This run uses the IHP SG13G2 PDK with a modified .lib file. The gates' delay, capacitance and power values were changed, so the results differ from those of the original IHP SG13G2. The other PDK files (.lef, .gds, wire RC) are unchanged.

### config.mk
export PLATFORM = ihp-sg13g2
export DESIGN_NAME = interlock_unit
export DESIGN_NICKNAME = d
export VERILOG_FILES = /design/src/rtl/interlock_unit.sv
export SDC_FILE = /design/constraint.sdc
export NUM_CORES = 1
export LEC_CHECK = 0
export BUFFER_PORTS_ARGS = -buffer_cell sg13g2_buf_4
export CAP_MARGIN = 5
export CORE_UTILIZATION = 57
export DETAILED_ROUTE_END_ITERATION = 8
export LIB_FILES = /design/modified/sg13g2_stdcell_typ_1p20V_25C.lib
export PLACE_DENSITY = 0.86
export SLEW_MARGIN = 10
export SYNTH_ARGS = -nofsm -noshare
export SYNTH_HDL_FRONTEND = slang
export SYNTH_SLANG_ARGS = --single-unit
### constraint.sdc
create_clock -name clk -period 4.05 [get_ports clk]
set_input_delay 0.2025 -clock clk [delete_from_list [all_inputs] [get_ports clk]]
set_output_delay 0.2025 -clock clk [all_outputs]
set_load 0.05 [all_outputs]
### src/rtl/interlock_unit.sv
// interlock_unit: decode-side hazard detector for the 5-stage RV32 core.
// It detects load-use hazards, MUL/DIV scoreboard hazards and the MUL/DIV
// structural hazard, and it gives a taken IX redirect priority over any stall.
// Optional feature macro: INTERLOCK_PERF_EN builds a 32-bit stall-cycle counter.
// When the macro is not defined, stall_count is tied to 0.
module interlock_unit #(
  parameter int unsigned NREGS = 32
) (
  input  logic        clk,
  input  logic        rst_n,
  input  logic [4:0]  ID_RS1,
  input  logic [4:0]  ID_RS2,
  input  logic        ID_USE_RS1,
  input  logic        ID_USE_RS2,
  input  logic        ID_IS_MD,
  input  logic [4:0]  IX_RD,
  input  logic        IX_IS_LOAD,
  input  logic        IX_MD_START,
  input  logic        IX_BR_TAKEN,
  input  logic        MD_DONE,
  input  logic [4:0]  MD_RD,
  output logic        pc_hold,
  output logic        ifid_hold,
  output logic        idix_bubble,
  output logic        ifid_flush,
  output logic        md_busy,
  output logic [31:0] stall_count
);

  localparam int unsigned CW = 32;

  typedef enum logic {
    MD_IDLE = 1'b0,
    MD_BUSY = 1'b1
  } md_state_t;

  md_state_t        state_q, state_d;
  logic [NREGS-1:0] pend_q, pend_d;
  logic             rs1_hit, rs2_hit;
  logic             load_use, sb_hit, md_struct, stall;

  // Hazard terms, evaluated in the same cycle as their inputs
  always_comb begin
    rs1_hit   = ID_USE_RS1 && (ID_RS1 != 5'd0);
    rs2_hit   = ID_USE_RS2 && (ID_RS2 != 5'd0);
    load_use  = IX_IS_LOAD && (IX_RD != 5'd0) &&
                ((rs1_hit && (ID_RS1 == IX_RD)) || (rs2_hit && (ID_RS2 == IX_RD)));
    sb_hit    = (rs1_hit && pend_q[ID_RS1]) || (rs2_hit && pend_q[ID_RS2]);
    md_struct = ID_IS_MD && md_busy;
    stall     = load_use || sb_hit || md_struct;
  end

  // Pipeline control; a taken redirect flushes instead of stalling
  always_comb begin
    pc_hold     = 1'b0;
    ifid_hold   = 1'b0;
    idix_bubble = 1'b0;
    ifid_flush  = 1'b0;
    if (IX_BR_TAKEN) begin
      ifid_flush  = 1'b1;
      idix_bubble = 1'b1;
    end else if (stall) begin
      pc_hold     = 1'b1;
      ifid_hold   = 1'b1;
      idix_bubble = 1'b1;
    end
  end

  // Scoreboard next value: the clear is applied first so that a set on the same index wins; x0 is never pending
  always_comb begin
    pend_d = pend_q;
    if (MD_DONE) pend_d[MD_RD] = 1'b0;
    if (IX_MD_START && (IX_RD != 5'd0)) pend_d[IX_RD] = 1'b1;
    pend_d[0] = 1'b0;
  end

  // Scoreboard register
  always_ff @(posedge clk or negedge rst_n) begin
    if (!rst_n) pend_q <= '0;
    else        pend_q <= pend_d;
  end

  // MUL/DIV FSM state register
  always_ff @(posedge clk or negedge rst_n) begin
    if (!rst_n) state_q <= MD_IDLE;
    else        state_q <= state_d;
  end

  // MUL/DIV FSM next state; a start issued while BUSY leaves the FSM in BUSY
  always_comb begin
    state_d = state_q;
    case (state_q)
      MD_IDLE: if (IX_MD_START) state_d = MD_BUSY;
      MD_BUSY: if (MD_DONE && !IX_MD_START) state_d = MD_IDLE;
      default: state_d = MD_IDLE;
    endcase
  end

  assign md_busy = (state_q == MD_BUSY);

`ifdef INTERLOCK_PERF_EN
  logic [CW-1:0] stall_cnt_q;

  // Count the cycles that are real stalls; redirect cycles are not counted
  always_ff @(posedge clk or negedge rst_n) begin
    if (!rst_n)                      stall_cnt_q <= '0;
    else if (stall && !IX_BR_TAKEN)  stall_cnt_q <= stall_cnt_q + CW'(1);
  end

  assign stall_count = stall_cnt_q;
`else
  assign stall_count = '0;
`endif

endmodule

### ihp-sg13g2_excerpts/config.mk
# Some lines of ihp-sg13g2/config.mk
# A value set with ?= is a default, which the design's own settings replace.
export DONT_USE_CELLS += \
sg13g2_lgcp_1 \
sg13g2_sighold \
sg13g2_slgcp_1 \
sg13g2_dfrbp_2
export CORE_MARGIN ?= 17.5
export PLACE_DENSITY ?= 0.65
export MIN_ROUTING_LAYER    ?= Metal2
export MAX_ROUTING_LAYER    ?= Metal5
### ihp-sg13g2_excerpts/tech.lef
# Some lines of ihp-sg13g2/lef/sg13g2_tech.lef
LAYER Metal2
  TYPE ROUTING ;
  DIRECTION VERTICAL ;
  PITCH 0.48 ;
  WIDTH 0.20 ;
END Metal2
LAYER Metal3
  TYPE ROUTING ;
  DIRECTION HORIZONTAL ;
  PITCH 0.42 ;
  WIDTH 0.20 ;
END Metal3
LAYER Metal4
  TYPE ROUTING ;
  DIRECTION VERTICAL ;
  PITCH 0.48 ;
  WIDTH 0.20 ;
END Metal4
LAYER Metal5
  TYPE ROUTING ;
  DIRECTION HORIZONTAL ;
  PITCH 0.42 ;
  WIDTH 0.20 ;
END Metal5
# Some lines of ihp-sg13g2/lef/sg13g2_stdcell.lef
SITE CoreSite
  CLASS CORE ;
  SIZE 0.48 BY 3.78 ;
END CoreSite
### ihp-sg13g2_excerpts/setRC.tcl
# Some lines of ihp-sg13g2/setRC.tcl
# Resistance in kohm and capacitance in pF, per um of wire. Final timing uses extracted values instead.
set_layer_rc -layer Metal2 -resistance 2.53519E-03 -capacitance 1.69121E-04
set_layer_rc -layer Metal3 -resistance 1.54329E-03 -capacitance 1.82832E-04
set_layer_rc -layer Metal4 -resistance 6.31424E-04 -capacitance 1.66454E-04
set_layer_rc -layer Metal5 -resistance 6.84051E-04 -capacitance 8.57431E-05
set_wire_rc -signal -resistance 2.07259E-03 -capacitance 1.73072E-04
set_wire_rc -clock -resistance 2.48603E-03 -capacitance 1.44812E-04
### ihp-sg13g2_excerpts/modified/cells.lib
/* Modified .lib (not the original IHP SG13G2 values) */
/* Excerpt of the modified library that the flow read. It holds, for a selection of cell families,
   the type with the most total area after synthesis. It also covers part of the worst setup path
   after layout. Some of that path's arcs have their delay table, with only the index points near
   the path's slews and loads. Of an arc's conditions, only those that set its delay on the path are
   kept. The other tables are samples, cut to their first index points. Everything else is left out.
   */
/* /design/modified/sg13g2_stdcell_typ_1p20V_25C.lib (modified) */
library (sg13g2_stdcell_typ_1p20V_25C) {
  delay_model : table_lookup;
  capacitive_load_unit (1,pf);
  leakage_power_unit : "1pW";
  time_unit : "1ns";
  voltage_unit : "1V";
  nom_voltage : 1.2;
  power_lut_template (POWER_7x7ds1) {
    variable_1 : input_transition_time;
    variable_2 : total_output_net_capacitance;
  }
  lu_table_template (TIMING_DELAY_7x7ds1) {
    variable_1 : input_net_transition;
    variable_2 : total_output_net_capacitance;
  }
  power_lut_template (passive_POWER_7x1ds1) {
    variable_1 : input_transition_time;
  }
  cell (sg13g2_a221oi_1) {
    area : 14.5152;
    cell_leakage_power : 208.37;
    pin (Y) {
      direction : "output";
      function : "!((A1*A2)+(B1*B2)+C1)";
      timing () {
        related_pin : "A2";
        timing_sense : negative_unate;
        timing_type : combinational;
        when : "(A1 * B1 * !B2 * !C1)";
        cell_rise (TIMING_DELAY_7x7ds1) {
          index_1 ("0.0966, 0.174");
          index_2 ("0.001, 0.0234, 0.039");
          values ( \
            "0.193554, 0.454744, 0.633412", \
            "0.220285, 0.485189, 0.664141" \
          );
        }
      }
    }
    pin (A1) {
      direction : "input";
      capacitance : 0.00311488;
      rise_capacitance : 0.00308831;
      fall_capacitance : 0.00314144;
    }
    pin (A2) {
      direction : "input";
      capacitance : 0.00315259;
      rise_capacitance : 0.0032033;
      fall_capacitance : 0.0031019;
    }
    pin (B1) {
      direction : "input";
      capacitance : 0.00307076;
      rise_capacitance : 0.00306202;
      fall_capacitance : 0.00307949;
    }
    pin (B2) {
      direction : "input";
      capacitance : 0.00317162;
      rise_capacitance : 0.00323951;
      fall_capacitance : 0.00310374;
    }
    pin (C1) {
      direction : "input";
      capacitance : 0.0029987;
      rise_capacitance : 0.00308004;
      fall_capacitance : 0.00291735;
    }
  }
  cell (sg13g2_and2_1) {
    area : 9.072;
    cell_leakage_power : 178.893;
    pin (X) {
      direction : "output";
      function : "(A*B)";
      timing () {
        related_pin : "A";
        timing_sense : positive_unate;
        timing_type : combinational;
        cell_rise (TIMING_DELAY_7x7ds1) {
          index_1 ("0.0186, 0.0966");
          index_2 ("0.001, 0.0234, 0.039");
          values ( \
            "0.0583418, 0.118872, 0.157331", \
            "0.0866687, 0.148056, 0.186447" \
          );
        }
      }
    }
    pin (A) {
      direction : "input";
      capacitance : 0.00221203;
      rise_capacitance : 0.0022136;
      fall_capacitance : 0.00221044;
    }
    pin (B) {
      direction : "input";
      capacitance : 0.00220642;
      rise_capacitance : 0.00225286;
      fall_capacitance : 0.00215998;
    }
  }
  cell (sg13g2_buf_1) {
    area : 7.2576;
    cell_leakage_power : 150.031;
    pin (X) {
      direction : "output";
      function : "A";
      timing () {
        related_pin : "A";
        timing_sense : positive_unate;
        timing_type : combinational;
        cell_rise (TIMING_DELAY_7x7ds1) {
          index_1 ("0.0186, 0.0966");
          index_2 ("0.039, 0.0648, 0.108");
          values ( \
            "0.163658, 0.237744, 0.361498", \
            "0.198661, 0.272631, 0.396575" \
          );
        }
      }
    }
    pin (A) {
      direction : "input";
      capacitance : 0.00255763;
      rise_capacitance : 0.00259078;
      fall_capacitance : 0.00252448;
    }
  }
  cell (sg13g2_buf_4) {
    area : 14.5152;
    pin (X) {
      direction : "output";
      function : "A";
      timing () {
        related_pin : "A";
        timing_sense : positive_unate;
        timing_type : combinational;
        cell_fall (TIMING_DELAY_7x7ds1) {
          index_1 ("0.0186, 0.0966, 0.174");
          index_2 ("0.001, 0.0936, 0.156");
          values ( \
            "0.0643179, 0.130445, 0.166921", \
            "0.10284, 0.170007, 0.206644", \
            "0.128261, 0.197576, 0.23418" \
          );
        }
      }
    }
    pin (A) {
      direction : "input";
      capacitance : 0.00418343;
      rise_capacitance : 0.0043609;
      fall_capacitance : 0.00400597;
    }
  }
  cell (sg13g2_dfrbpq_1) {
    area : 48.9888;
    cell_leakage_power : 842.351;
    pin (Q) {
      direction : "output";
      function : "IQ";
      timing () {
        related_pin : "CLK";
        timing_sense : non_unate;
        timing_type : rising_edge;
        cell_rise (TIMING_DELAY_7x7ds1) {
          index_1 ("0.0186, 0.0966");
          index_2 ("0.001, 0.0234, 0.039");
          values ( \
            "0.151623, 0.214909, 0.256926", \
            "0.188067, 0.251911, 0.29404" \
          );
        }
      }
    }
    pin (CLK) {
      direction : "input";
      capacitance : 0.00227114;
      rise_capacitance : 0.00243487;
      fall_capacitance : 0.00208012;
      internal_power () {
        rise_power (passive_POWER_7x1ds1) {
          index_1 ("0.0186, 0.0966, 0.174");
          values ( \
            "0.0109363, 0.0105539, 0.01058" \
          );
        }
      }
    }
    pin (D) {
      direction : "input";
      capacitance : 0.00116409;
      rise_capacitance : 0.00115581;
      fall_capacitance : 0.00117237;
    }
    pin (RESET_B) {
      direction : "input";
      capacitance : 0.00417106;
      rise_capacitance : 0.0041792;
      fall_capacitance : 0.00416427;
    }
    ff (IQ,IQN) {
      clear : "RESET_B'";
      clocked_on : "CLK";
      next_state : "D";
    }
  }
  cell (sg13g2_inv_1) {
    area : 5.4432;
    cell_leakage_power : 91.9847;
    pin (Y) {
      direction : "output";
      function : "!(A)";
      timing () {
        related_pin : "A";
        timing_sense : negative_unate;
        timing_type : combinational;
        cell_rise (TIMING_DELAY_7x7ds1) {
          index_1 ("0.0186, 0.0966, 0.174");
          index_2 ("0.001, 0.0234, 0.039");
          values ( \
            "0.0296132, 0.122252, 0.184517", \
            "0.0573601, 0.183426, 0.248172", \
            "0.0712214, 0.231883, 0.304181" \
          );
        }
      }
    }
    pin (A) {
      direction : "input";
      capacitance : 0.00232263;
      rise_capacitance : 0.00236455;
      fall_capacitance : 0.00228073;
    }
  }
  cell (sg13g2_mux2_1) {
    area : 18.144;
    pin (X) {
      direction : "output";
      function : "(!S*A0)+(S*A1)";
      timing () {
        related_pin : "A1";
        timing_sense : positive_unate;
        timing_type : combinational;
        cell_fall (TIMING_DELAY_7x7ds1) {
          index_1 ("0.0186, 0.0966");
          index_2 ("0.001, 0.0234");
          values ( \
            "0.101843, 0.180356", \
            "0.135109, 0.214659" \
          );
        }
      }
    }
    pin (A0) {
      direction : "input";
      capacitance : 0.0020298;
      rise_capacitance : 0.0020608;
      fall_capacitance : 0.0019988;
    }
    pin (A1) {
      direction : "input";
      capacitance : 0.00210577;
      rise_capacitance : 0.00213664;
      fall_capacitance : 0.00207489;
    }
    pin (S) {
      direction : "input";
      capacitance : 0.00368673;
      rise_capacitance : 0.00372051;
      fall_capacitance : 0.00365294;
    }
  }
  cell (sg13g2_mux4_1) {
    area : 38.1024;
    cell_leakage_power : 846.255;
    pin (X) {
      direction : "output";
      function : "(A0*(!S0*!S1))+(A1*(S0*!S1))+(A2*(!S0*S1))+(A3*(S0*S1))";
      timing () {
        related_pin : "S0";
        timing_sense : negative_unate;
        timing_type : combinational;
        when : "(A2 * !A3 * S1)";
        cell_fall (TIMING_DELAY_7x7ds1) {
          index_1 ("0.174, 0.3294");
          index_2 ("0.001, 0.0234");
          values ( \
            "0.272669, 0.35742", \
            "0.31169, 0.396241" \
          );
        }
      }
      internal_power () {
        related_pin : "S1";
        rise_power (POWER_7x7ds1) {
          index_1 ("0.0186, 0.0966");
          index_2 ("0.001, 0.0234");
          values ( \
            "0.00721338, 0.0075036", \
            "0.00749797, 0.0078495" \
          );
        }
      }
    }
    pin (A0) {
      direction : "input";
      capacitance : 0.00203115;
      rise_capacitance : 0.00206289;
      fall_capacitance : 0.00199941;
    }
    pin (A1) {
      direction : "input";
      capacitance : 0.00201461;
      rise_capacitance : 0.0020444;
      fall_capacitance : 0.00198483;
    }
    pin (A2) {
      direction : "input";
      capacitance : 0.00203017;
      rise_capacitance : 0.00206064;
      fall_capacitance : 0.00199969;
    }
    pin (A3) {
      direction : "input";
      capacitance : 0.00207525;
      rise_capacitance : 0.00210487;
      fall_capacitance : 0.00204562;
    }
    pin (S0) {
      direction : "input";
      capacitance : 0.00602161;
      rise_capacitance : 0.00717638;
      fall_capacitance : 0.00486684;
    }
    pin (S1) {
      direction : "input";
      capacitance : 0.00366318;
      rise_capacitance : 0.00370351;
      fall_capacitance : 0.00362284;
    }
  }
  cell (sg13g2_nand2b_1) {
    area : 9.072;
    cell_leakage_power : 234.085;
    pin (Y) {
      direction : "output";
      function : "!(!A_N*B)";
    }
    pin (A_N) {
      direction : "input";
      capacitance : 0.00235429;
      rise_capacitance : 0.00238571;
      fall_capacitance : 0.00232287;
    }
    pin (B) {
      direction : "input";
      capacitance : 0.00317664;
      rise_capacitance : 0.0033009;
      fall_capacitance : 0.00305239;
    }
  }
  cell (sg13g2_nand4_1) {
    area : 10.8864;
    pin (Y) {
      direction : "output";
      function : "!(A*B*C*D)";
      timing () {
        related_pin : "D";
        timing_sense : negative_unate;
        timing_type : combinational;
        cell_fall (TIMING_DELAY_7x7ds1) {
          index_1 ("0.0186, 0.0966");
          index_2 ("0.001, 0.0234");
          values ( \
            "0.116139, 0.365246", \
            "0.152312, 0.405979" \
          );
        }
      }
    }
    pin (A) {
      direction : "input";
      capacitance : 0.00301458;
      rise_capacitance : 0.00304759;
      fall_capacitance : 0.00298156;
    }
    pin (B) {
      direction : "input";
      capacitance : 0.00316086;
      rise_capacitance : 0.00326233;
      fall_capacitance : 0.00305937;
    }
    pin (C) {
      direction : "input";
      capacitance : 0.00318052;
      rise_capacitance : 0.00329534;
      fall_capacitance : 0.00306571;
    }
    pin (D) {
      direction : "input";
      capacitance : 0.00314931;
      rise_capacitance : 0.00327733;
      fall_capacitance : 0.00302129;
    }
  }
  cell (sg13g2_nor2_1) {
    area : 7.2576;
    pin (Y) {
      direction : "output";
      function : "!(A+B)";
      timing () {
        related_pin : "B";
        timing_sense : negative_unate;
        timing_type : combinational;
        cell_fall (TIMING_DELAY_7x7ds1) {
          index_1 ("0.0966, 0.174, 0.3294");
          index_2 ("0.001, 0.0234");
          values ( \
            "0.0470842, 0.130561", \
            "0.0594525, 0.168031", \
            "0.0750674, 0.224059" \
          );
        }
      }
    }
    pin (A) {
      direction : "input";
      capacitance : 0.00252376;
      rise_capacitance : 0.00250011;
      fall_capacitance : 0.00254742;
    }
    pin (B) {
      direction : "input";
      capacitance : 0.00242282;
      rise_capacitance : 0.002484;
      fall_capacitance : 0.00236163;
    }
  }
  cell (sg13g2_nor2b_1) {
    area : 9.072;
    cell_leakage_power : 178.453;
    pin (Y) {
      direction : "output";
      function : "!(A+!B_N)";
    }
    pin (A) {
      direction : "input";
      capacitance : 0.00242649;
      rise_capacitance : 0.00248783;
      fall_capacitance : 0.00236515;
    }
    pin (B_N) {
      direction : "input";
      capacitance : 0.00188072;
      rise_capacitance : 0.00190579;
      fall_capacitance : 0.00185566;
    }
  }
  cell (sg13g2_o21ai_1) {
    area : 9.072;
    cell_leakage_power : 140.57;
    pin (Y) {
      direction : "output";
      function : "!((A1+A2)*B1)";
      timing () {
        related_pin : "A1";
        timing_sense : negative_unate;
        timing_type : combinational;
        cell_rise (TIMING_DELAY_7x7ds1) {
          index_1 ("0.0186, 0.0966, 0.174");
          index_2 ("0.001, 0.0234");
          values ( \
            "0.100931, 0.337677", \
            "0.143976, 0.386608", \
            "0.171965, 0.428485" \
          );
        }
      }
      internal_power () {
        related_pin : "B1";
        rise_power (POWER_7x7ds1) {
          index_1 ("0.0186, 0.0966");
          index_2 ("0.001, 0.0234, 0.039");
          values ( \
            "0.00108747, 0.00141724, 0.00141235", \
            "0.000988987, 0.00126568, 0.00129071" \
          );
        }
      }
    }
    pin (A1) {
      direction : "input";
      capacitance : 0.00269724;
      rise_capacitance : 0.00277134;
      fall_capacitance : 0.00262314;
    }
    pin (A2) {
      direction : "input";
      capacitance : 0.00267248;
      rise_capacitance : 0.00282203;
      fall_capacitance : 0.00252293;
    }
    pin (B1) {
      direction : "input";
      capacitance : 0.0025677;
      rise_capacitance : 0.0026397;
      fall_capacitance : 0.00249571;
    }
  }
  cell (sg13g2_or4_1) {
    area : 14.5152;
    cell_leakage_power : 172.512;
    pin (X) {
      direction : "output";
      function : "(A+B+C+D)";
      timing () {
        related_pin : "A";
        timing_sense : positive_unate;
        timing_type : combinational;
        cell_rise (TIMING_DELAY_7x7ds1) {
          index_1 ("0.0186, 0.0966, 0.174");
          index_2 ("0.001, 0.0234");
          values ( \
            "0.090517, 0.183836", \
            "0.148244, 0.241358", \
            "0.188135, 0.282903" \
          );
        }
      }
    }
    pin (A) {
      direction : "input";
      capacitance : 0.0024067;
      rise_capacitance : 0.00241895;
      fall_capacitance : 0.00239445;
    }
    pin (B) {
      direction : "input";
      capacitance : 0.00232235;
      rise_capacitance : 0.00235499;
      fall_capacitance : 0.00228972;
    }
    pin (C) {
      direction : "input";
      capacitance : 0.00229188;
      rise_capacitance : 0.00233929;
      fall_capacitance : 0.00224448;
    }
    pin (D) {
      direction : "input";
      capacitance : 0.00221553;
      rise_capacitance : 0.00231251;
      fall_capacitance : 0.00211855;
    }
  }
  cell (sg13g2_tielo) {
    area : 7.2576;
    cell_leakage_power : 60.7404;
    pin (L_LO) {
      direction : "output";
      function : "0";
    }
  }
  cell (sg13g2_xnor2_1) {
    area : 14.5152;
    cell_leakage_power : 366.162;
    pin (Y) {
      direction : "output";
      function : "!(A^B)";
      timing () {
        related_pin : "A";
        timing_sense : non_unate;
        timing_type : combinational;
        cell_rise (TIMING_DELAY_7x7ds1) {
          index_1 ("0.0186, 0.0966");
          index_2 ("0.001, 0.0234");
          values ( \
            "0.0495005, 0.169638", \
            "0.0745634, 0.198911" \
          );
        }
      }
    }
    pin (A) {
      direction : "input";
      capacitance : 0.00449743;
      rise_capacitance : 0.00452398;
      fall_capacitance : 0.00447088;
    }
    pin (B) {
      direction : "input";
      capacitance : 0.00407065;
      rise_capacitance : 0.00408769;
      fall_capacitance : 0.00405361;
    }
  }
}
Results with the modified .lib:
## Yosys cells after proc, flatten, opt, wreduce, memory -nomap -nowiden

Cells that the tools add are included.

- $add $sub $neg: 0
- Multiply operators: 0
- Div/mod/pow operators: 0
- $lt $le $gt $ge: 6
- Equal/unequal tests: 2
- Shift operators: 0
- Muxes and demuxes: 17
- Bitwise logic cells: 4
- Reductions and logical operators: 21

Operators by type and width:

| kind | number |
|---|---|
| 32-bit 2-to-1 mux | 2 |
| 32-bit bitwise AND | 1 |
| 32-bit NOT | 1 |
| 32-bit OR | 1 |
| 5-bit by 6-bit less-than comparator with 1-bit output (second input constant) | 4 |
| 5-bit nonzero test | 3 |
| 1-bit logical AND | 13 |
| 1-bit binary-select mux with 5-bit select | 2 |
| 1-bit demux with 5-bit select | 2 |
| 5-bit == test | 2 |
| 5-bit by 1-bit >= comparator with 1-bit output (second input constant) | 2 |
| 1-bit 2-to-1 mux | 10 |
| 1-bit logical OR | 4 |
| 1-bit one-hot mux with 2 select lines | 1 |
| 1-bit zero test | 1 |
| 1-bit NOT | 1 |

- Flip-flop bits (word level): 32
- Latch bits: 0
- Memory bits (writable): 0
- Memory bits (read-only): 0
- Input bits: 29
- Logic and storage cells: 52
- Memories kept: 0

## Logic depth before layout (Yosys ltp)

- Word-level depth: 9
- Mapped depth: 9

## Least setup slack after synthesis

No wires, ideal clock.

- Path type: input to output
- From: in ID_RS1[0]
- To: out pc_hold
- Data arrival time: 1.843 ns
- Required time: 3.848 ns
- Path slack: 2.005 ns
- Cell stages on the path: 8
- Path buffers: 3
- Cells stage by stage: buf_2 buf_1 a21oi_1 mux4_1 a221oi_1 a221oi_1 nor2_1 buf_1

- Cells in the longest elaborated chain, start to end: 9
- Elaborated cells between the ends (all ways): 14
- Those cells by class: 1 x eq/ne; 4 x mux; 9 x reduce/logical

Ends and longest elaborated chain:

| item | line | text |
|---|---|---|
| start: declaration | 11 | `input logic [4:0] ID_RS1,` |
| branches (longest 5 deep; another with 1-bit binary-select mux with 5-bit select) | - |  |
| 1-bit logical OR * (2 in series) | 50 | `stall = load_use \|\| sb_hit \|\| md_struct;` |
| 1-bit 2-to-1 mux * (2 in series) | - |  |
| end: declaration | 22 | `output logic pc_hold,` |

Every way passes the cells marked *. The select of a mux whose other input is x is not followed.

## Final worst setup path

- From: in ID_RS2[1]
- To: out pc_hold

- Cells in the longest elaborated chain, start to end: 9
- Elaborated cells between the ends (all ways): 14
- Those cells by class: 1 x eq/ne; 4 x mux; 9 x reduce/logical

Ends and longest elaborated chain:

| item | line | text |
|---|---|---|
| start: declaration | 12 | `input logic [4:0] ID_RS2,` |
| branches (longest 5 deep; another with 1-bit binary-select mux with 5-bit select) | - |  |
| 1-bit logical OR * (2 in series) | 50 |  |
| 1-bit 2-to-1 mux * | 62 | `end else if (stall) begin` |
| 1-bit 2-to-1 mux * | 59 | `if (IX_BR_TAKEN) begin` |

Marked as above.

## The excerpt's cells in the synthesized netlist

Cells by type:

| cell type | number | area (um2) |
|---|---|---|
| dfrbpq_1 | 32 | 1,567.6 |
| o21ai_1 | 72 | 653.2 |
| mux4_1 | 10 | 381.0 |
| buf_1 | 39 | 283.0 |
| nor2b_1 | 17 | 154.2 |
| mux2_1 | 7 | 127.0 |
| xnor2_1 | 8 | 116.1 |
| nand2b_1 | 11 | 99.8 |
| a221oi_1 | 4 | 58.1 |
| nor2_1 | 5 | 36.3 |
| buf_4 | 2 | 29.0 |
| or4_1 | 2 | 29.0 |
| nand4_1 | 2 | 21.8 |
| and2_1 | 2 | 18.1 |
| inv_1 | 2 | 10.9 |
| tielo | 1 | 7.3 |
| types not in the excerpt (15) | 43 | 440.8 |
| total | 259 | 4,033.3 |

## Worst setup path after layout, arc by arc

Loads are pin plus wire capacitance. Wire resistance can move a delay away from a plain table lookup.

- Path type: input to output
- Input arrival: 0.2025 ns

Arc by arc:

| cell type | arc | edge in and out | wire delay to the input (ns) | input transition (ns) | fanout | load (pF) | arc delay (ns) | output arrival (ns) |
|---|---|---|---|---|---|---|---|---|
| buf_4 | A->X | rise->rise | 0.0001 | 0.0001 | 2 | 0.0102 | 0.0705 | 0.2730 |
| buf_1 | A->X | rise->rise | 0.0001 | 0.0275 | 8 | 0.0468 | 0.1897 | 0.4628 |
| mux4_1 | S0->X | rise->fall | 0.0008 | 0.2014 | 1 | 0.0045 | 0.2928 | 0.7564 |
| mux2_1 | A1->X | fall->fall | 0.0000 | 0.0468 | 1 | 0.0043 | 0.1255 | 0.8819 |
| a22oi_1 | A2->Y | fall->rise | 0.0000 | 0.0405 | 1 | 0.0040 | 0.1139 | 0.9959 |
| nand4_1 | D->Y | rise->fall | 0.0000 | 0.0962 | 1 | 0.0052 | 0.1999 | 1.1958 |
| a221oi_1 | A2->Y | fall->rise | 0.0001 | 0.1331 | 2 | 0.0117 | 0.3312 | 1.5270 |
| nor2_1 | B->Y | rise->fall | 0.0002 | 0.2698 | 2 | 0.0112 | 0.1298 | 1.6570 |
| buf_4 | A->X | fall->fall | 0.0001 | 0.0949 | 1 | 0.0552 | 0.1406 | 1.7978 |

- Data arrival time: 1.7986 ns
- Required time: 3.8475 ns
- Path slack: 2.0489 ns

Results with the modified .lib:
==> reports/summary.json <==
{
  "run_status": {"value": "finished clean"},
  "cell_chain_critical_path": {"value": "buf_4 > buf_1 > mux4_1 > mux2_1 > a22oi_1 > nand4_1 > a221oi_1 > nor2_1 > buf_4"},
  "grt_pass1_wl": {"value": 13200, "unit": "um"},
  "starting_utilization_of_the_core_area": {"value": 60.8, "unit": "%"},
  "ir_drop": {"value": 3.45, "unit": "mV"},
  "cts-root-buf": {"value": "buf_4"},
  "crit_path_top_delay_cell": {"value": "a221oi_1"},
  "antenna_found_initial": {"value": 0},
  "dpl.hpwl": {"value": 7150, "unit": "um"},
  "gp_congestion": {"value": 0.517},
  "critPathBufInv": {"value": 3},
  "grt_overflow": {"value": 0},
  "utilization": {"value": 69.5, "unit": "%"},
  "layout.nets": {"value": 330},
  "core_area": {"value": 6630, "unit": "um^2"},
  "worst_clock_skew": {"value": 0, "unit": "ps"},
  "largest_delay_contributor_family_on_the_critical_path": {"value": "compound AO/OA/AOI/OAI gates"},
  "first_global_vias": {"value": 1978},
  "antennaDiodeCount": {"value": 0},
  "cts_tree": {"value": "built"},
  "syn_to_final_growth": {"value": 14.3, "unit": "%"},
  "cts.repair.resized": {"value": 0},
  "synth_largest_area_cell": {"value": "dfrbpq_1"},
  "worstMarginPinSlew": {"value": 526, "unit": "ps"},
  "netlist-cell-type-count": {"value": 31},
  "pin_count": {"value": 66},
  "cellLeakagePower": {"value": 188, "unit": "nW"},
  "worst_ep_required_time": {"value": 3850, "unit": "ps"},
  "ctsHtreeMaxLevel": {"value": 3},
  "slowest_delay": {"value": 330, "unit": "ps"},
  "netlist_top_cells_area": {"value": "dfrbpq_1, o21ai_1, mux4_1"},
  "routed-via-count": {"value": 2025},
  "warning_count_from_the_yosys_run": {"value": 1},
  "post_synth_instance_area": {"value": 4030, "unit": "um^2"},
  "fanout_violations": {"value": 0},
  "clk_transition_reported_paths": {"value": 40, "unit": "ps"},
  "die_h": {"value": 119, "unit": "um"},
  "timing.critical_path.fanout_max": {"value": 8},
  "r2r.worst_path.cells": {"value": 2},
  "syn_avg_cell_area": {"value": 15.6, "unit": "um^2"},
  "avgViaCountPerCell": {"value": 6.77},
  "routed_wire_length_per_instance": {"value": 29.2, "unit": "um"},
  "floorplan.rows": {"value": 21},
  "cts_setup_buffers": {"value": 0},
  "grt_max_degree": {"value": 9},
  "nFillCells": {"value": 325},
  "slew-limit-headroom": {"value": 79.0, "unit": "%"},
  "dr_pass1_iterations": {"value": 4},
  "tns": {"value": 0, "unit": "ps"},
  "finalCritPeriodShare": {"value": 49.4, "unit": "%"},
  "startpoint_type": {"value": "input port"},
  "postCtsHoldBufs": {"value": 0},
  "drc_errors": {"value": 0},
  "cp_common_cell": {"value": "buf_4"},
  "timing.critical_path.arrival": {"value": 1800, "unit": "ps"},
  "timing_max_transition_violations_final": {"value": 0},
  "clock_sink_count": {"value": 32},
  "horizontal_die_dimension": {"value": 119, "unit": "um"},
  "insertion_delay": {"value": 230, "unit": "ps"},
  "yosys_register_bits": {"value": 32},
  "route.antenna.remaining_nets": {"value": 0},
  "critical_setup_path_kind": {"value": "in -> out"},
  "worstHoldPathType": {"value": "in -> async"},
  "grtUsageTotal": {"value": 8.46, "unit": "%"},
  "design.die.area": {"value": 14200, "unit": "um^2"},
  "cts_made_buffers": {"value": 9},
  "post-route-min-period": {"value": 2000, "unit": "ps"},
  "hold_viol": {"value": 0},
  "tap-cell-count": {"value": 0},
  "fmax": {"value": 0.500, "unit": "GHz"},
  "worstSetupPathDepth": {"value": 9},
  "p_per_area": {"value": 194, "unit": "nW/um^2"},
  "yosysSeqAreaShare": {"value": 38.9, "unit": "%"},
  "synthCells": {"value": 259},
  "setup_repair_after_global_routing_missed_its_margin": {"value": "no"},
  "timing.critical_path.to_type": {"value": "output pin"},
  "cts.path.max_buffers": {"value": 2},
  "share_of_the_synthesized_area_in_the_top_cell_type": {"value": 38.9, "unit": "%"},
  "port_buffers": {"value": 33},
  "drt-total-wl": {"value": 8730, "unit": "um"},
  "drt_iter0_drc": {"value": 166},
  "layout-drive-gt1-share": {"value": 15.4, "unit": "%"},
  "setup_viol_count_final": {"value": 0},
  "max-cap-violations": {"value": 0}
}
==> sequential cells by signal, indices dropped and copies added, names as in the netlist <==
| signal | flops |
|---|---|
| md_busy | 1 |
| pend_q | 31 |
==> worst reg2reg max path, stage by stage (launching register included) <==
cell and delay, ps:
dfrbpq_1 210, o21ai_1 100, o21ai_1 100
==> area by class of cell <==
class                           instances  area [um^2]  area share (%)
Multi-Input combinational cell        180         2110            45.7
Sequential cell                        32         1570            34.0
Timing Repair Buffer                   44          559            12.1
Tie cell                               32          232            5.04
Clock buffer                            9          131            2.83
Inverter                                2         10.9           0.236
==> path summary, 6_finish.rpt <==
kind / start / endpoint / slack [ps]
max reg2reg: pend_q[9]$_DFF_PN0_ / pend_q[9]$_DFF_PN0_ / 3490
max: ID_RS2[1] / pc_hold / 2050
min in group clk: IX_MD_START / md_busy$_DFF_PN0_ / 180
min reg2reg: pend_q[28]$_DFF_PN0_ / pend_q[28]$_DFF_PN0_ / 350
max in group asynchronous: rst_n / pend_q[30]$_DFF_PN0_ / 3410
min: rst_n / pend_q[10]$_DFF_PN0_ / 180
==> where the power goes <==
| group | switching, W | internal [W] |
|---|---|---|
| sequential | 0.0000385 | 0.000512 |
| clock | 0.0000621 | 0.0000904 |
| combinational | 0.000106 | 0.0000860 |
==> layout by cell type (no fill, tap or decap) <==
| master | n |
|---|---|
| o21ai_1 | 72 |
| buf_4 | 42 |
| tielo | 32 |
| dfrbpq_1 | 32 |
| nor2b_1 | 17 |
| nand2b_1 | 11 |
| buf_1 | 11 |
| nand2_1 | 10 |
| mux4_1 | 10 |
| nand3_1 | 9 |
| xnor2_1 | 8 |
| mux2_1 | 7 |
| nor2_1 | 5 |
| a221oi_1 | 4 |
| nand3b_1 | 3 |
| a22oi_1 | 3 |
| a21o_1 | 3 |
| or2_1 | 2 |
| inv_1 | 2 |
| nand4_1 | 2 |
| or4_1 | 2 |
| xor2_1 | 2 |
| a21oi_1 | 2 |
| and2_1 | 2 |
| or4_2 | 1 |
| mux2_2 | 1 |
| or3_1 | 1 |
| or2_2 | 1 |
| nor4_1 | 1 |
| nand2b_2 | 1 |
==> logic make-up after synthesis <==
family                    share of synthesized area (%)
AOI/OAI and AO/OA                                  19.8
xor gates and xnor gates                           3.60
buffers and inverters                              8.68
DFF                                                38.9
muxes                                              13.1
other                                             0.180
and+or+nand+nor                                    15.7
==> through the flow <==
step / power (W) / hold WS, ps / cell area (um^2) / setup WS (ps) / std cells
after global placement: 0.000735 / 328 / 4480 / 2120 / 290
after detailed placement: 0.000743 / 332 / 4480 / 2060 / 290
final: 0.000895 / 181 / 4610 / 2050 / 299
after global routing: 0.000933 / 167 / 4610 / 1910 / 299
after floorplan: 0.000678 / 297 / 4260 / 2000 / 290
after CTS: 0.000893 / 180 / 4610 / 2050 / 299
==> metal layers <==
metal / wire length, um / up-vias / global-route usage [%]
Metal4: 460 / 3 / 0
Metal5: 35 / - / 0
Metal1: - / 985 / -
Metal3: 4290 / 90 / 14.2
Metal2: 3950 / 947 / 20.3
==> synth_stat cells, drive strengths merged <==
| cell type | instances |
|---|---|
| or3 | 1 |
| nand3b | 3 |
| tielo | 1 |
| dfrbpq | 32 |
| mux4 | 10 |
| o21ai | 72 |
| a22oi | 3 |
| nand3 | 9 |
| a21oi | 2 |
| xnor2 | 8 |
| xor2 | 2 |
| buf | 44 |
| or4 | 3 |
| nand2 | 10 |
| nor2b | 17 |
| and2 | 2 |
| inv | 2 |
| nor2 | 5 |
| a221oi | 4 |
| or2 | 3 |
| nor4 | 1 |
| nand4 | 2 |
| mux2 | 8 |
| a21o | 3 |
| nand2b | 12 |
No activity file was read; power rests on OpenSTA's default activity.
